### config.mk
export PLATFORM = ihp-sg13g2
export DESIGN_NAME = prio_enc_seq
export DESIGN_NICKNAME = d
export VERILOG_FILES = /design/src/rtl/prio_enc_seq.sv
export SDC_FILE = /design/constraint.sdc
export NUM_CORES = 1
export LEC_CHECK = 0
export ABC_AREA = 1
export BUFFER_PORTS_ARGS = -buffer_cell sg13g2_buf_2
export CORE_AREA = 20 20 83 86
export DETAILED_ROUTE_END_ITERATION = 7
export DIE_AREA = 0 0 103 106
export HOLD_SLACK_MARGIN = 0.06
export SLEW_MARGIN = 10
export SYNTH_ARGS = -nofsm -noshare
export SYNTH_HDL_FRONTEND = slang
export SYNTH_SLANG_ARGS = --single-unit
### constraint.sdc
create_clock -name CLK -period 1.4 [get_ports CLK]
set_input_delay 0.14 -clock CLK [delete_from_list [all_inputs] [get_ports CLK]]
set_output_delay 0.14 -clock CLK [all_outputs]
set_load 0.05 [all_outputs]
### src/rtl/prio_enc_seq.sv
// Sequential priority encoder: captures a request word on START and reports
// the index of every set bit, one per cycle, in priority order.
module prio_enc_seq #(
    parameter int unsigned N          = 8,
    parameter int unsigned W          = $clog2(N),
    parameter bit          HIGH_FIRST = 1'b1
) (
    input  logic         CLK,
    input  logic         RST,
    input  logic         EN,
    input  logic         START,
    input  logic [N-1:0] IN,
    output logic [W-1:0] Y,
    output logic         VALID,
    output logic         Done,
    output logic         BUSY
);

    localparam logic [0:0] S_IDLE = 1'b0;
    localparam logic [0:0] S_SCAN = 1'b1;

    logic [0:0]   r_state, w_state_d;
    logic [N-1:0] r_pend, w_pend_d;
    logic [W-1:0] r_y, w_y_d;
    logic         r_valid, w_valid_d;
    logic         r_done, w_done_d;

    logic [N-1:0] w_src;
    logic [N-1:0] w_rest;
    logic [W-1:0] w_idx;

    function automatic logic [W-1:0] pick(input logic [N-1:0] v);
        logic [W-1:0] idx;
        idx = '0;
        // Scan away from the winning end so the last hit is the winner.
        for (int i = 0; i < int'(N); i++) begin
            if (HIGH_FIRST) begin
                if (v[i]) idx = W'(i);
            end else begin
                if (v[int'(N) - 1 - i]) idx = W'(int'(N) - 1 - i);
            end
        end
        return idx;
    endfunction

    // In IDLE the winner comes straight from IN so the first index is ready
    // the cycle after START is sampled.
    assign w_src  = (r_state == S_SCAN) ? r_pend : IN;
    assign w_idx  = pick(w_src);
    assign w_rest = w_src & ~(N'(1) << w_idx);

    always_comb begin
        w_state_d = r_state;
        w_pend_d  = r_pend;
        w_y_d     = r_y;
        w_valid_d = 1'b0;
        w_done_d  = 1'b0;
        case (r_state)
            S_IDLE: begin
                if (START && !EN) begin
                    if (IN == '0) begin
                        w_y_d    = '0;
                        w_done_d = 1'b1;
                    end else begin
                        w_y_d     = w_idx;
                        w_valid_d = 1'b1;
                        w_pend_d  = w_rest;
                        if (w_rest == '0) begin
                            w_done_d = 1'b1;
                        end else begin
                            w_state_d = S_SCAN;
                        end
                    end
                end
            end
            S_SCAN: begin
                if (!EN) begin
                    w_y_d     = w_idx;
                    w_valid_d = 1'b1;
                    w_pend_d  = w_rest;
                    if (w_rest == '0) begin
                        w_done_d  = 1'b1;
                        w_state_d = S_IDLE;
                    end
                end
            end
        endcase
    end

    always_ff @(posedge CLK or posedge RST) begin
        if (RST) begin
            r_state <= S_IDLE;
            r_pend  <= '0;
            r_y     <= '0;
            r_valid <= 1'b0;
            r_done  <= 1'b0;
        end else begin
            r_state <= w_state_d;
            r_pend  <= w_pend_d;
            r_y     <= w_y_d;
            r_valid <= w_valid_d;
            r_done  <= w_done_d;
        end
    end

    assign Y     = r_y;
    assign VALID = r_valid;
    assign Done  = r_done;
    assign BUSY  = (r_state == S_SCAN);

endmodule

### ihp-sg13g2_excerpts/config.mk
# From ihp-sg13g2/config.mk (excerpt)
# The design's config.mk overrides what is set with ?=.
export DONT_USE_CELLS += \
sg13g2_lgcp_1 \
sg13g2_sighold \
sg13g2_slgcp_1 \
sg13g2_dfrbp_2
export CORE_MARGIN ?= 17.5
export PLACE_DENSITY ?= 0.65
export MIN_ROUTING_LAYER    ?= Metal2
export MAX_ROUTING_LAYER    ?= Metal5
### ihp-sg13g2_excerpts/tech.lef
# From ihp-sg13g2/lef/sg13g2_tech.lef (excerpt)
LAYER Metal1
  TYPE ROUTING ;
  DIRECTION HORIZONTAL ;
  PITCH 0.42 ;
  WIDTH 0.16 ;
END Metal1
LAYER Metal2
  TYPE ROUTING ;
  DIRECTION VERTICAL ;
  PITCH 0.48 ;
  WIDTH 0.20 ;
END Metal2
LAYER Metal3
  TYPE ROUTING ;
  DIRECTION HORIZONTAL ;
  PITCH 0.42 ;
  WIDTH 0.20 ;
END Metal3
LAYER Metal4
  TYPE ROUTING ;
  DIRECTION VERTICAL ;
  PITCH 0.48 ;
  WIDTH 0.20 ;
END Metal4
LAYER Metal5
  TYPE ROUTING ;
  DIRECTION HORIZONTAL ;
  PITCH 0.42 ;
  WIDTH 0.20 ;
END Metal5
# From ihp-sg13g2/lef/sg13g2_stdcell.lef (excerpt)
SITE CoreSite
  CLASS CORE ;
  SIZE 0.48 BY 3.78 ;
END CoreSite
### ihp-sg13g2_excerpts/setRC.tcl
# From ihp-sg13g2/setRC.tcl (excerpt)
# Resistance in kohm and capacitance in pF, per um of wire. Final timing uses extracted values instead.
set_layer_rc -layer Metal2 -resistance 2.53519E-03 -capacitance 1.69121E-04
set_layer_rc -layer Metal3 -resistance 1.54329E-03 -capacitance 1.82832E-04
set_layer_rc -layer Metal4 -resistance 6.31424E-04 -capacitance 1.66454E-04
set_layer_rc -layer Metal5 -resistance 6.84051E-04 -capacitance 8.57431E-05
set_wire_rc -signal -resistance 2.07259E-03 -capacitance 1.73072E-04
set_wire_rc -clock -resistance 2.48603E-03 -capacitance 1.44812E-04
### ihp-sg13g2_excerpts/cells.lib
/* Excerpt of the cell library that the flow read, with its values unchanged. Cells: for some kinds
   of gate, the type with the most instances after synthesis (run 1). It also covers part of the
   worst setup path after layout (run 1). Some of that path's arcs have their delay table, with only
   the index points near the path's slews and loads. The other tables are samples, cut to their
   first index points. Everything else is left out. */
/* ihp-sg13g2/lib/sg13g2_stdcell_typ_1p20V_25C.lib */
library (sg13g2_stdcell_typ_1p20V_25C) {
  delay_model : table_lookup;
  capacitive_load_unit (1,pf);
  leakage_power_unit : "1pW";
  time_unit : "1ns";
  voltage_unit : "1V";
  nom_temperature : 25;
  nom_voltage : 1.2;
  operating_conditions (sg13g2_stdcell_typ_1p20V_25C) {
    process : 1;
    temperature : 25;
    voltage : 1.2;
  }
  lu_table_template (TIMING_DELAY_7x7ds1) {
    variable_1 : input_net_transition;
    variable_2 : total_output_net_capacitance;
  }
  power_lut_template (passive_POWER_7x1ds1) {
    variable_1 : input_transition_time;
  }
  cell (sg13g2_a21oi_1) {
    area : 9.072;
    cell_leakage_power : 114.477;
    pin (Y) {
      direction : "output";
      function : "!((A1*A2)+B1)";
    }
    pin (A1) {
      direction : "input";
      capacitance : 0.00301392;
    }
    pin (A2) {
      direction : "input";
      capacitance : 0.00304949;
    }
    pin (B1) {
      direction : "input";
      capacitance : 0.00287829;
    }
  }
  cell (sg13g2_buf_8) {
    area : 23.5872;
    pin (X) {
      direction : "output";
      function : "A";
      timing () {
        related_pin : "A";
        timing_sense : positive_unate;
        timing_type : combinational;
        cell_rise (TIMING_DELAY_7x7ds1) {
          index_1 ("0.0186, 0.0966, 0.174");
          index_2 ("0.001, 0.1872");
          values ( \
            "0.0558704, 0.128711", \
            "0.0936785, 0.167695", \
            "0.118276, 0.194256" \
          );
        }
      }
    }
    pin (A) {
      direction : "input";
      capacitance : 0.00856578;
    }
  }
  cell (sg13g2_dfrbpq_1) {
    area : 48.9888;
    cell_leakage_power : 510.516;
    pin (Q) {
      direction : "output";
      function : "IQ";
    }
    pin (CLK) {
      direction : "input";
      capacitance : 0.00276968;
      internal_power () {
        rise_power (passive_POWER_7x1ds1) {
          index_1 ("0.0186, 0.0966, 0.174");
          values ( \
            "0.0110468, 0.0106605, 0.0106869" \
          );
        }
      }
    }
    pin (D) {
      direction : "input";
      capacitance : 0.00141962;
    }
    pin (RESET_B) {
      direction : "input";
      capacitance : 0.00508666;
    }
    ff (IQ,IQN) {
      clear : "RESET_B'";
      clocked_on : "CLK";
      next_state : "D";
    }
  }
  cell (sg13g2_dfrbpq_2) {
    area : 50.8032;
    pin (Q) {
      direction : "output";
      function : "IQ";
      timing () {
        related_pin : "CLK";
        timing_sense : non_unate;
        timing_type : rising_edge;
        cell_rise (TIMING_DELAY_7x7ds1) {
          index_1 ("0.0186, 0.0966");
          index_2 ("0.001, 0.0468, 0.078");
          values ( \
            "0.167479, 0.239245, 0.282804", \
            "0.205028, 0.276785, 0.320311" \
          );
        }
      }
    }
    pin (CLK) {
      direction : "input";
      capacitance : 0.00277906;
    }
    pin (D) {
      direction : "input";
      capacitance : 0.00142328;
    }
    pin (RESET_B) {
      direction : "input";
      capacitance : 0.00513072;
    }
    ff (IQ,IQN) {
      clear : "RESET_B'";
      clocked_on : "CLK";
      next_state : "D";
    }
  }
  cell (sg13g2_inv_1) {
    area : 5.4432;
    cell_leakage_power : 63.0032;
    pin (Y) {
      direction : "output";
      function : "!(A)";
    }
    pin (A) {
      direction : "input";
      capacitance : 0.00286745;
    }
  }
  cell (sg13g2_inv_8) {
    area : 18.144;
    pin (Y) {
      direction : "output";
      function : "!(A)";
      timing () {
        related_pin : "A";
        timing_sense : negative_unate;
        timing_type : combinational;
        cell_fall (TIMING_DELAY_7x7ds1) {
          index_1 ("0.0186, 0.0966, 0.174");
          index_2 ("0.001, 0.1872, 0.312");
          values ( \
            "0.0159371, 0.0723144, 0.107146", \
            "0.0310848, 0.117886, 0.155919", \
            "0.0387197, 0.151832, 0.196554" \
          );
        }
      }
    }
    pin (A) {
      direction : "input";
      capacitance : 0.0224507;
    }
  }
  cell (sg13g2_nand2_1) {
    area : 7.2576;
    cell_leakage_power : 81.2456;
    pin (Y) {
      direction : "output";
      function : "!(A*B)";
    }
    pin (A) {
      direction : "input";
      capacitance : 0.00288593;
    }
    pin (B) {
      direction : "input";
      capacitance : 0.00297812;
    }
  }
  cell (sg13g2_nand2_2) {
    area : 10.8864;
    pin (Y) {
      direction : "output";
      function : "!(A*B)";
      timing () {
        related_pin : "B";
        timing_sense : negative_unate;
        timing_type : combinational;
        cell_fall (TIMING_DELAY_7x7ds1) {
          index_1 ("0.0186, 0.0966, 0.174");
          index_2 ("0.001, 0.0468");
          values ( \
            "0.0335398, 0.133185", \
            "0.0573555, 0.170153", \
            "0.0707263, 0.201703" \
          );
        }
      }
    }
    pin (A) {
      direction : "input";
      capacitance : 0.00559162;
    }
    pin (B) {
      direction : "input";
      capacitance : 0.00571313;
    }
  }
  cell (sg13g2_nand2b_1) {
    area : 9.072;
    pin (Y) {
      direction : "output";
      function : "!(!A_N*B)";
      timing () {
        related_pin : "A_N";
        timing_sense : positive_unate;
        timing_type : combinational;
        cell_rise (TIMING_DELAY_7x7ds1) {
          index_1 ("0.0186, 0.0966");
          index_2 ("0.001, 0.0234, 0.039");
          values ( \
            "0.0520899, 0.117563, 0.161084", \
            "0.0854411, 0.151485, 0.195193" \
          );
        }
      }
    }
    pin (A_N) {
      direction : "input";
      capacitance : 0.00224218;
    }
    pin (B) {
      direction : "input";
      capacitance : 0.00302537;
    }
  }
  cell (sg13g2_nor2b_1) {
    area : 9.072;
    pin (Y) {
      direction : "output";
      function : "!(A+!B_N)";
      timing () {
        related_pin : "A";
        timing_sense : negative_unate;
        timing_type : combinational;
        cell_rise (TIMING_DELAY_7x7ds1) {
          index_1 ("0.0186, 0.0966, 0.174");
          index_2 ("0.001, 0.0234");
          values ( \
            "0.035322, 0.168088", \
            "0.0582541, 0.20336", \
            "0.0706163, 0.236802" \
          );
        }
      }
    }
    pin (A) {
      direction : "input";
      capacitance : 0.00292348;
    }
    pin (B_N) {
      direction : "input";
      capacitance : 0.00226593;
    }
  }
  cell (sg13g2_o21ai_1) {
    area : 9.072;
    cell_leakage_power : 126.64;
    pin (Y) {
      direction : "output";
      function : "!((A1+A2)*B1)";
    }
    pin (A1) {
      direction : "input";
      capacitance : 0.00337155;
    }
    pin (A2) {
      direction : "input";
      capacitance : 0.0033406;
    }
    pin (B1) {
      direction : "input";
      capacitance : 0.00320963;
    }
  }
}
The excerpt's cells in the synthesized netlist (run 1):

Cells by type
* nand2_1: number 25, area of all instances 181.4 µm²
* dfrbpq_1: number 13, area of all instances 636.9 µm²
* nand2_2: number 13, area of all instances 141.5 µm²
* inv_1: number 11, area of all instances 59.9 µm²
* o21ai_1: number 8, area of all instances 72.6 µm²
* a21oi_1: number 6, area of all instances 54.4 µm²
* nand2b_1: number 2, area of all instances 18.1 µm²
* nor2b_1: number 2, area of all instances 18.1 µm²
* inv_8: number 1, area of all instances 18.1 µm²
* types not in the excerpt (12): number 25, area of all instances 295.7 µm²
* all cells: number 106, area of all instances 1496.9 µm²

Slew, load and delay along the final worst setup path (run 1):

Loads are pin plus wire capacitance. Wire resistance can move a delay away from a plain table lookup.

* path type: reg-to-reg
* clock arrival at the launching flip-flop: 0.1798 ns

Arc by arc
* dfrbpq_2: arc CLK to Q, edges rise to rise, input wire delay 0.0000 ns, input slew 0.0804 ns, output load 0.0249 pF, arc delay 0.2344 ns
* buf_8: arc A to X, edges rise to rise, input wire delay 0.0004 ns, input slew 0.0620 ns, output load 0.0252 pF, arc delay 0.0864 ns
* inv_8: arc A to Y, edges rise to fall, input wire delay 0.0003 ns, input slew 0.0274 ns, output load 0.0385 pF, arc delay 0.0293 ns
* nand2_2: arc A to Y, edges fall to rise, input wire delay 0.0007 ns, input slew 0.0218 ns, output load 0.0188 pF, arc delay 0.0470 ns
* nor2b_2: arc B_N to Y, edges rise to rise, input wire delay 0.0004 ns, input slew 0.0507 ns, output load 0.0282 pF, arc delay 0.1744 ns
* nand2_2: arc B to Y, edges rise to fall, input wire delay 0.0002 ns, input slew 0.1317 ns, output load 0.0123 pF, arc delay 0.0933 ns
* inv_2: arc A to Y, edges fall to rise, input wire delay 0.0001 ns, input slew 0.0588 ns, output load 0.0106 pF, arc delay 0.0427 ns
* nand2_1: arc A to Y, edges rise to fall, input wire delay 0.0001 ns, input slew 0.0347 ns, output load 0.0062 pF, arc delay 0.0576 ns
* nand2_2: arc A to Y, edges fall to rise, input wire delay 0.0000 ns, input slew 0.0537 ns, output load 0.0127 pF, arc delay 0.0484 ns
* nand2_2: arc B to Y, edges rise to fall, input wire delay 0.0001 ns, input slew 0.0512 ns, output load 0.0079 pF, arc delay 0.0593 ns
* nor2b_2: arc A to Y, edges fall to rise, input wire delay 0.0001 ns, input slew 0.0400 ns, output load 0.0066 pF, arc delay 0.0534 ns
* nand2_2: arc A to Y, edges rise to fall, input wire delay 0.0000 ns, input slew 0.0474 ns, output load 0.0132 pF, arc delay 0.0642 ns
* nor2b_1: arc A to Y, edges fall to rise, input wire delay 0.0001 ns, input slew 0.0536 ns, output load 0.0079 pF, arc delay 0.0883 ns
* nand2b_1: arc A_N to Y, edges rise to rise, input wire delay 0.0001 ns, input slew 0.0857 ns, output load 0.0016 pF, arc delay 0.0825 ns

* arrival: 1.3436 ns
* data required time: 1.4628 ns
* slack: 0.1192 ns

==> results of run 1 <==
## cell type report
type	instances	area [µm²]
fillers	239	2070
multi-input cells	78	722
flip-flops and latches	13	639
repair buffers	24	229
inverters	13	85.3
clock buffers	3	27.2
clock inverters	1	5.44
## cells in the mapped netlist (all sizes together)
cell,n
a21oi,6
nor2,7
mux2,2
inv,13
nand2b,2
nand4,1
nand2,38
o21ai,8
nor4,2
nor2b,5
buf,2
nor3,1
dfrbpq,13
nand3,3
a21o,3
## cells in the final DEF, fill, tap and decap left out, drive strengths merged
cell type  count
nor2           7
nand2         38
nor3           1
dfrbpq        13
o21ai          8
nor2b          5
nor4           2
nand4          1
nand2b         2
buf           27
inv           14
a21o           3
a21oi          6
nand3          3
mux2           2
## path summary, 6_finish.rpt
| check | to | slack (ns) | cells after the start |
|---|---|---|---|
| max in group asynchronous | Done | 0.84 | 3 |
| worst max register to register | Done | 0.12 | 13 |
| worst min-delay path | BUSY | 0.20 | 4 |
| min in group asynchronous | r_pend[1] | 0.27 | 2 |
| worst max-delay path | Done | 0.12 | 13 |
| worst min register to register | r_pend[3] | 0.31 | 2 |
## through the flow
step           cell area, µm²  hold WS, ns  power (mW)
2_1_floorplan            1500        0.268        1.41
3_3_place_gp             1630        0.278        1.54
3_5_place_dp             1630        0.284        1.55
4_1_cts                  1660        0.190        1.67
5_1_grt                  1710        0.211        1.81
6_report                 1710        0.205        1.70
## where the power goes
part,internal [mW],switching (mW)
clock,0.0454,0.0786
combinational,0.313,0.518
sequential,0.701,0.0457
## state kept, by name, indices dropped and copies added, names as in the netlist
register and count:
r_pend 7, Y 3, BUSY 1, VALID 1, Done 1
## cell families (layout without fill, tap and decap cells)
group	Yosys count	in the layout	synth area share
buf+inv	15	41	0.0921
mux	2	2	0.0242
flops	13	13	0.425
compound gates	17	17	0.110
simple gates	59	59	0.348
## metal layers
| metal | GRT usage | up-vias | wire [µm] |
|---|---|---|---|
| Metal5 | 0 | - | 0 |
| Metal4 | 0 | 0 | 17 |
| Metal3 | 0.0635 | 8 | 1200 |
| Metal2 | 0.0837 | 309 | 1370 |
| Metal1 | - | 397 | - |
## worst max-delay path: stages (launching register included)
cell and delay (ns):
dfrbpq_2 0.23, buf_8 0.09, inv_8 0.03, nand2_2 0.05, nor2b_2 0.17, nand2_2 0.09
inv_2 0.04, nand2_1 0.06, nand2_2 0.05, nand2_2 0.06, nor2b_2 0.05, nand2_2 0.06
nor2b_1 0.09, nand2b_1 0.08
## timing repair
| item | in CTS | in global routing |
|---|---|---|
| pin swaps | 0 | 2 |
| gates resized for setup | 1 | 1 |
| setup buffers | 0 | 3 |
| setup endpoints to repair | 1 | 2 |
==> results.toml, run 1 <==
[status]
status = "completed"

[setup_path]
crit_start = "BUSY"
criticalPathCategory = "reg2reg"
startpoint_type = "register"
reg2reg_from = "BUSY"
cp_max_fo = 8
endpoint_kind = "register"
required_ns = 1.46
cp.arrival_ns = 1.34

[run]
max_cap_viol_count = 0

[synthesis]
yosys-top-cells-area = "dfrbpq_1, nand2_1, nand2_2"
synth_top_area_share = 0.425
synth_area_per_cell_um2 = 14.1
ys_warn_count = 1
synth_top_area_cell = "dfrbpq_1"
ys_seq_area_frac = 0.425
syn-cell-area_mm2 = 0.00150
ys_ff_latch = 13
yosysUniqueCellTypes = 21
syn_inst = 106
syn_nets = 118

[floorplan]
initial_core_util = 0.397
die_h_um = 106
fp.dieW_um = 103
rows = 16
die-area_mm2 = 0.0109
core_area_mm2 = 0.00377
tap_cells = 0
io_pins = 18

[routing]
wl_per_cell_um = 19.6
drtAntennaViolNets = 0
num_vias = 714
wl_um = 2590
drt_first_pass_iters = 4
viasPerCell = 5.41
post-route-drc-count = 0
drt_iter0_drc = 35

[grt]
grt_usage = 0.0361
grt_max_degree = 9
grt_pass1_vias = 763
grt_pass1_wl_um = 4260
grt_remaining_overflow = 0
antenna_found_initial = 0

[final_layout]
final_nets = 145
final_cells = 132
utilization = 0.452
num_antenna_cells = 0
area_growth_pct = 14.1
drive_above_1_share = 0.318

[clock_network]
cts_buffer_depth = 2
cts_tree = "built"
cts_hold_buf = 0
clock-sinks = 13
clk_pin_slew_ns = 0.08
cts_max_level = 1
root_buffer = "buf_2"
numCtsBuffers = 3
clk_latency_ns = 0.18

[timing]
fin_crit_sh = 0.915
maxSlewHeadroom = 0.904
fin_skew_ns = 0.00849
finalSetupViolCount = 0
drv_fanout = 0
setup_ws_ns = 0.119
setup_tns_ns = 0
fin_crit_ns = 1.28
drv_slew = 0
hold_viol = 0
worst_pin_slew_ns = 0.241
fmax_ghz = 0.781
rsz0062_at_grt = "no"

[place]
dp.cells = 125
io_buffers = 17
dp.final_hpwl_um = 2150
gp_congestion = 0.510
place_ws_ns = 0.0232

[pwr]
power_leakage_nw = 137
power_density_mw_per_mm2 = 997
peakVddDrop_v = 0.00717

[hold_path]
hold_class = "in2reg"
hp-start = "EN"
No activity file was read; power rests on OpenSTA's default activity.
==> run 2, diff against run 1 <==
--- a/config.mk
+++ b/config.mk
@@ -11,6 +11,7 @@
 export DETAILED_ROUTE_END_ITERATION = 7
 export DIE_AREA = 0 0 103 106
 export HOLD_SLACK_MARGIN = 0.06
+export MAX_ROUTING_LAYER = Metal4
 export SLEW_MARGIN = 10
 export SYNTH_ARGS = -nofsm -noshare
 export SYNTH_HDL_FRONTEND = slang
==> run 2 against run 1 <==
Against the previous run: power fell by 0.25%; die area did not move; clock power barely moved; first-iteration DRC count rose by 2.9%; clock skew fell by 0.0015 ns; critical endpoint unchanged; highest routed layer unchanged.
==> results.toml, run 2 (synthesis results as in run 1) <==
[status]
status = "completed"

[timing]
maxSlewHeadroom = 0.903
hold_viol = 0
finalSetupViolCount = 0
setup_tns_ns = 0
rsz0062_at_grt = "no"
drv_fanout = 0
setup_ws_ns = 0.126
drv_slew = 0
worst_pin_slew_ns = 0.242
fin_crit_sh = 0.910
fin_skew_ns = 0.00702
fmax_ghz = 0.785
fin_crit_ns = 1.27

[floorplan]
die_h_um = 106
tap_cells = 0
fp.dieW_um = 103
io_pins = 18
initial_core_util = 0.397
rows = 16
die-area_mm2 = 0.0109
core_area_mm2 = 0.00377

[grt]
grt_usage = 0.0508
grt_remaining_overflow = 0
grt_pass1_vias = 771
grt_max_degree = 9
antenna_found_initial = 0
grt_pass1_wl_um = 4270

[setup_path]
required_ns = 1.46
r2r_cells = 13
critPathSlowestCell = "dfrbpq_2"
startpoint_type = "register"
path_buf_inv = 3
slowest_delay_ns = 0.23
crit_top_cell = "nand2_2"
cp.arrival_ns = 1.34
endpoint_kind = "register"
critical_path.top_delay_family = "simple AND/OR/NAND/NOR gates"
criticalPathCategory = "reg2reg"
crit_chain = "buf_8 -> inv_8 -> nand2_2 -> nor2b_2 -> nand2_2 -> inv_2 -> nand2_1 -> nand2_2 -> nand2_2 -> nor2b_2 -> nand2_2 -> nor2b_1 -> nand2b_1"
path_depth = 13
cp_max_fo = 8

[final_layout]
mostFrequentLayoutCells = "nand2_1, buf_2, nand2_2"
fillers = 239
num_antenna_cells = 0
largest_register_ffs = 7
multi_input_area_um2 = 722
top_register = "r_pend"
regArea_um2 = 639
final_common_cell = "nand2_1"
drive_above_1_share = 0.318
final_nets = 145
area_growth_pct = 14.1
utilization = 0.452

[pwr]
peakVddDrop_v = 0.00713
power_density_mw_per_mm2 = 994
power_leakage_nw = 137
finalPower_mw = 1.70

[clock_network]
root_buffer = "buf_2"
cts_max_level = 1
clk_pin_slew_ns = 0.08
numCtsBuffers = 3
cts_tree = "built"
clk_latency_ns = 0.18
clock-sinks = 13
cts_buffer_depth = 2

[routing]
wl_per_cell_um = 19.6
viasPerCell = 5.39
wl_um = 2580
drt_iter0_drc = 36
drt_first_pass_iters = 4
drtAntennaViolNets = 0
post-route-drc-count = 0
num_vias = 712

[hold_path]
whs_path_depth = 4
hold_class = "in2reg"

[run]
max_cap_viol_count = 0

[place]
io_buffers = 17
dp.final_hpwl_um = 2150
place_ws_ns = 0.0232
gp_congestion = 0.631
-- run 2: cell counts in the layout (fill, tap and decap cells not counted) --
No cell type changed its count.
-- run 2: through the flow --
step / cell area [µm²] / hold slack (ns) / instances
finish: 1710 / 0.203 / 132
global route: 1710 / 0.211 / 132
CTS: 1660 / 0.190 / 129
detailed placement: 1630 / 0.284 / 125
global placement: 1630 / 0.278 / 125
floorplan: 1500 / 0.268 / 106
-- run 2: final cells by class --
class                      instances  share of cell area
clock inverter                     1             0.00319
multi-input combinational         78               0.423
sequential                        13               0.374
timing repair buffer              24               0.134
inverter                          13              0.0499
clock buffer                       3              0.0159
-- run 2: what timing repair did --
item	CTS	global route
pin swaps	0	2
hold buffers	0	0
endpoints found under the setup margin	1	2
gates resized for setup	1	1
cloned	0	0
setup buffers	0	3
-- run 2: worst register-to-register path, stage by stage, from the launching register on --
cell	delay (ns)
dfrbpq_2	0.23
buf_8	0.09
inv_8	0.03
nand2_2	0.05
nor2b_2	0.17
nand2_2	0.09
inv_2	0.04
nand2_1	0.06
nand2_2	0.05
nand2_2	0.06
nor2b_2	0.05
nand2_2	0.06
nor2b_1	0.09
nand2b_1	0.08
-- run 2: worst paths after layout --
check | from | to | slack, ns
max | BUSY | Done | 0.13
min | EN | BUSY | 0.20
max reg2reg | BUSY | Done | 0.13
min reg2reg | r_pend[3] | r_pend[3] | 0.31
max in group asynchronous | RST | Done | 0.84
min in group asynchronous | RST | r_pend[1] | 0.27
-- run 2: routing by layer --
metal | vias to the layer above | global-route usage | routed length, µm
Metal3 | 10 | 0.0635 | 1200
Metal5 | - | - | 0
Metal2 | 305 | 0.0837 | 1330
Metal4 | 0 | 0 | 48
Metal1 | 397 | - | -
-- run 2: power by group --
| group | internal, mW | switching (mW) | total (mW) |
|---|---|---|---|
| clock | 0.0453 | 0.0772 | 0.123 |
| sequential | 0.701 | 0.0457 | 0.747 |
| combinational | 0.313 | 0.515 | 0.828 |
| total | 1.06 | 0.638 | 1.70 |
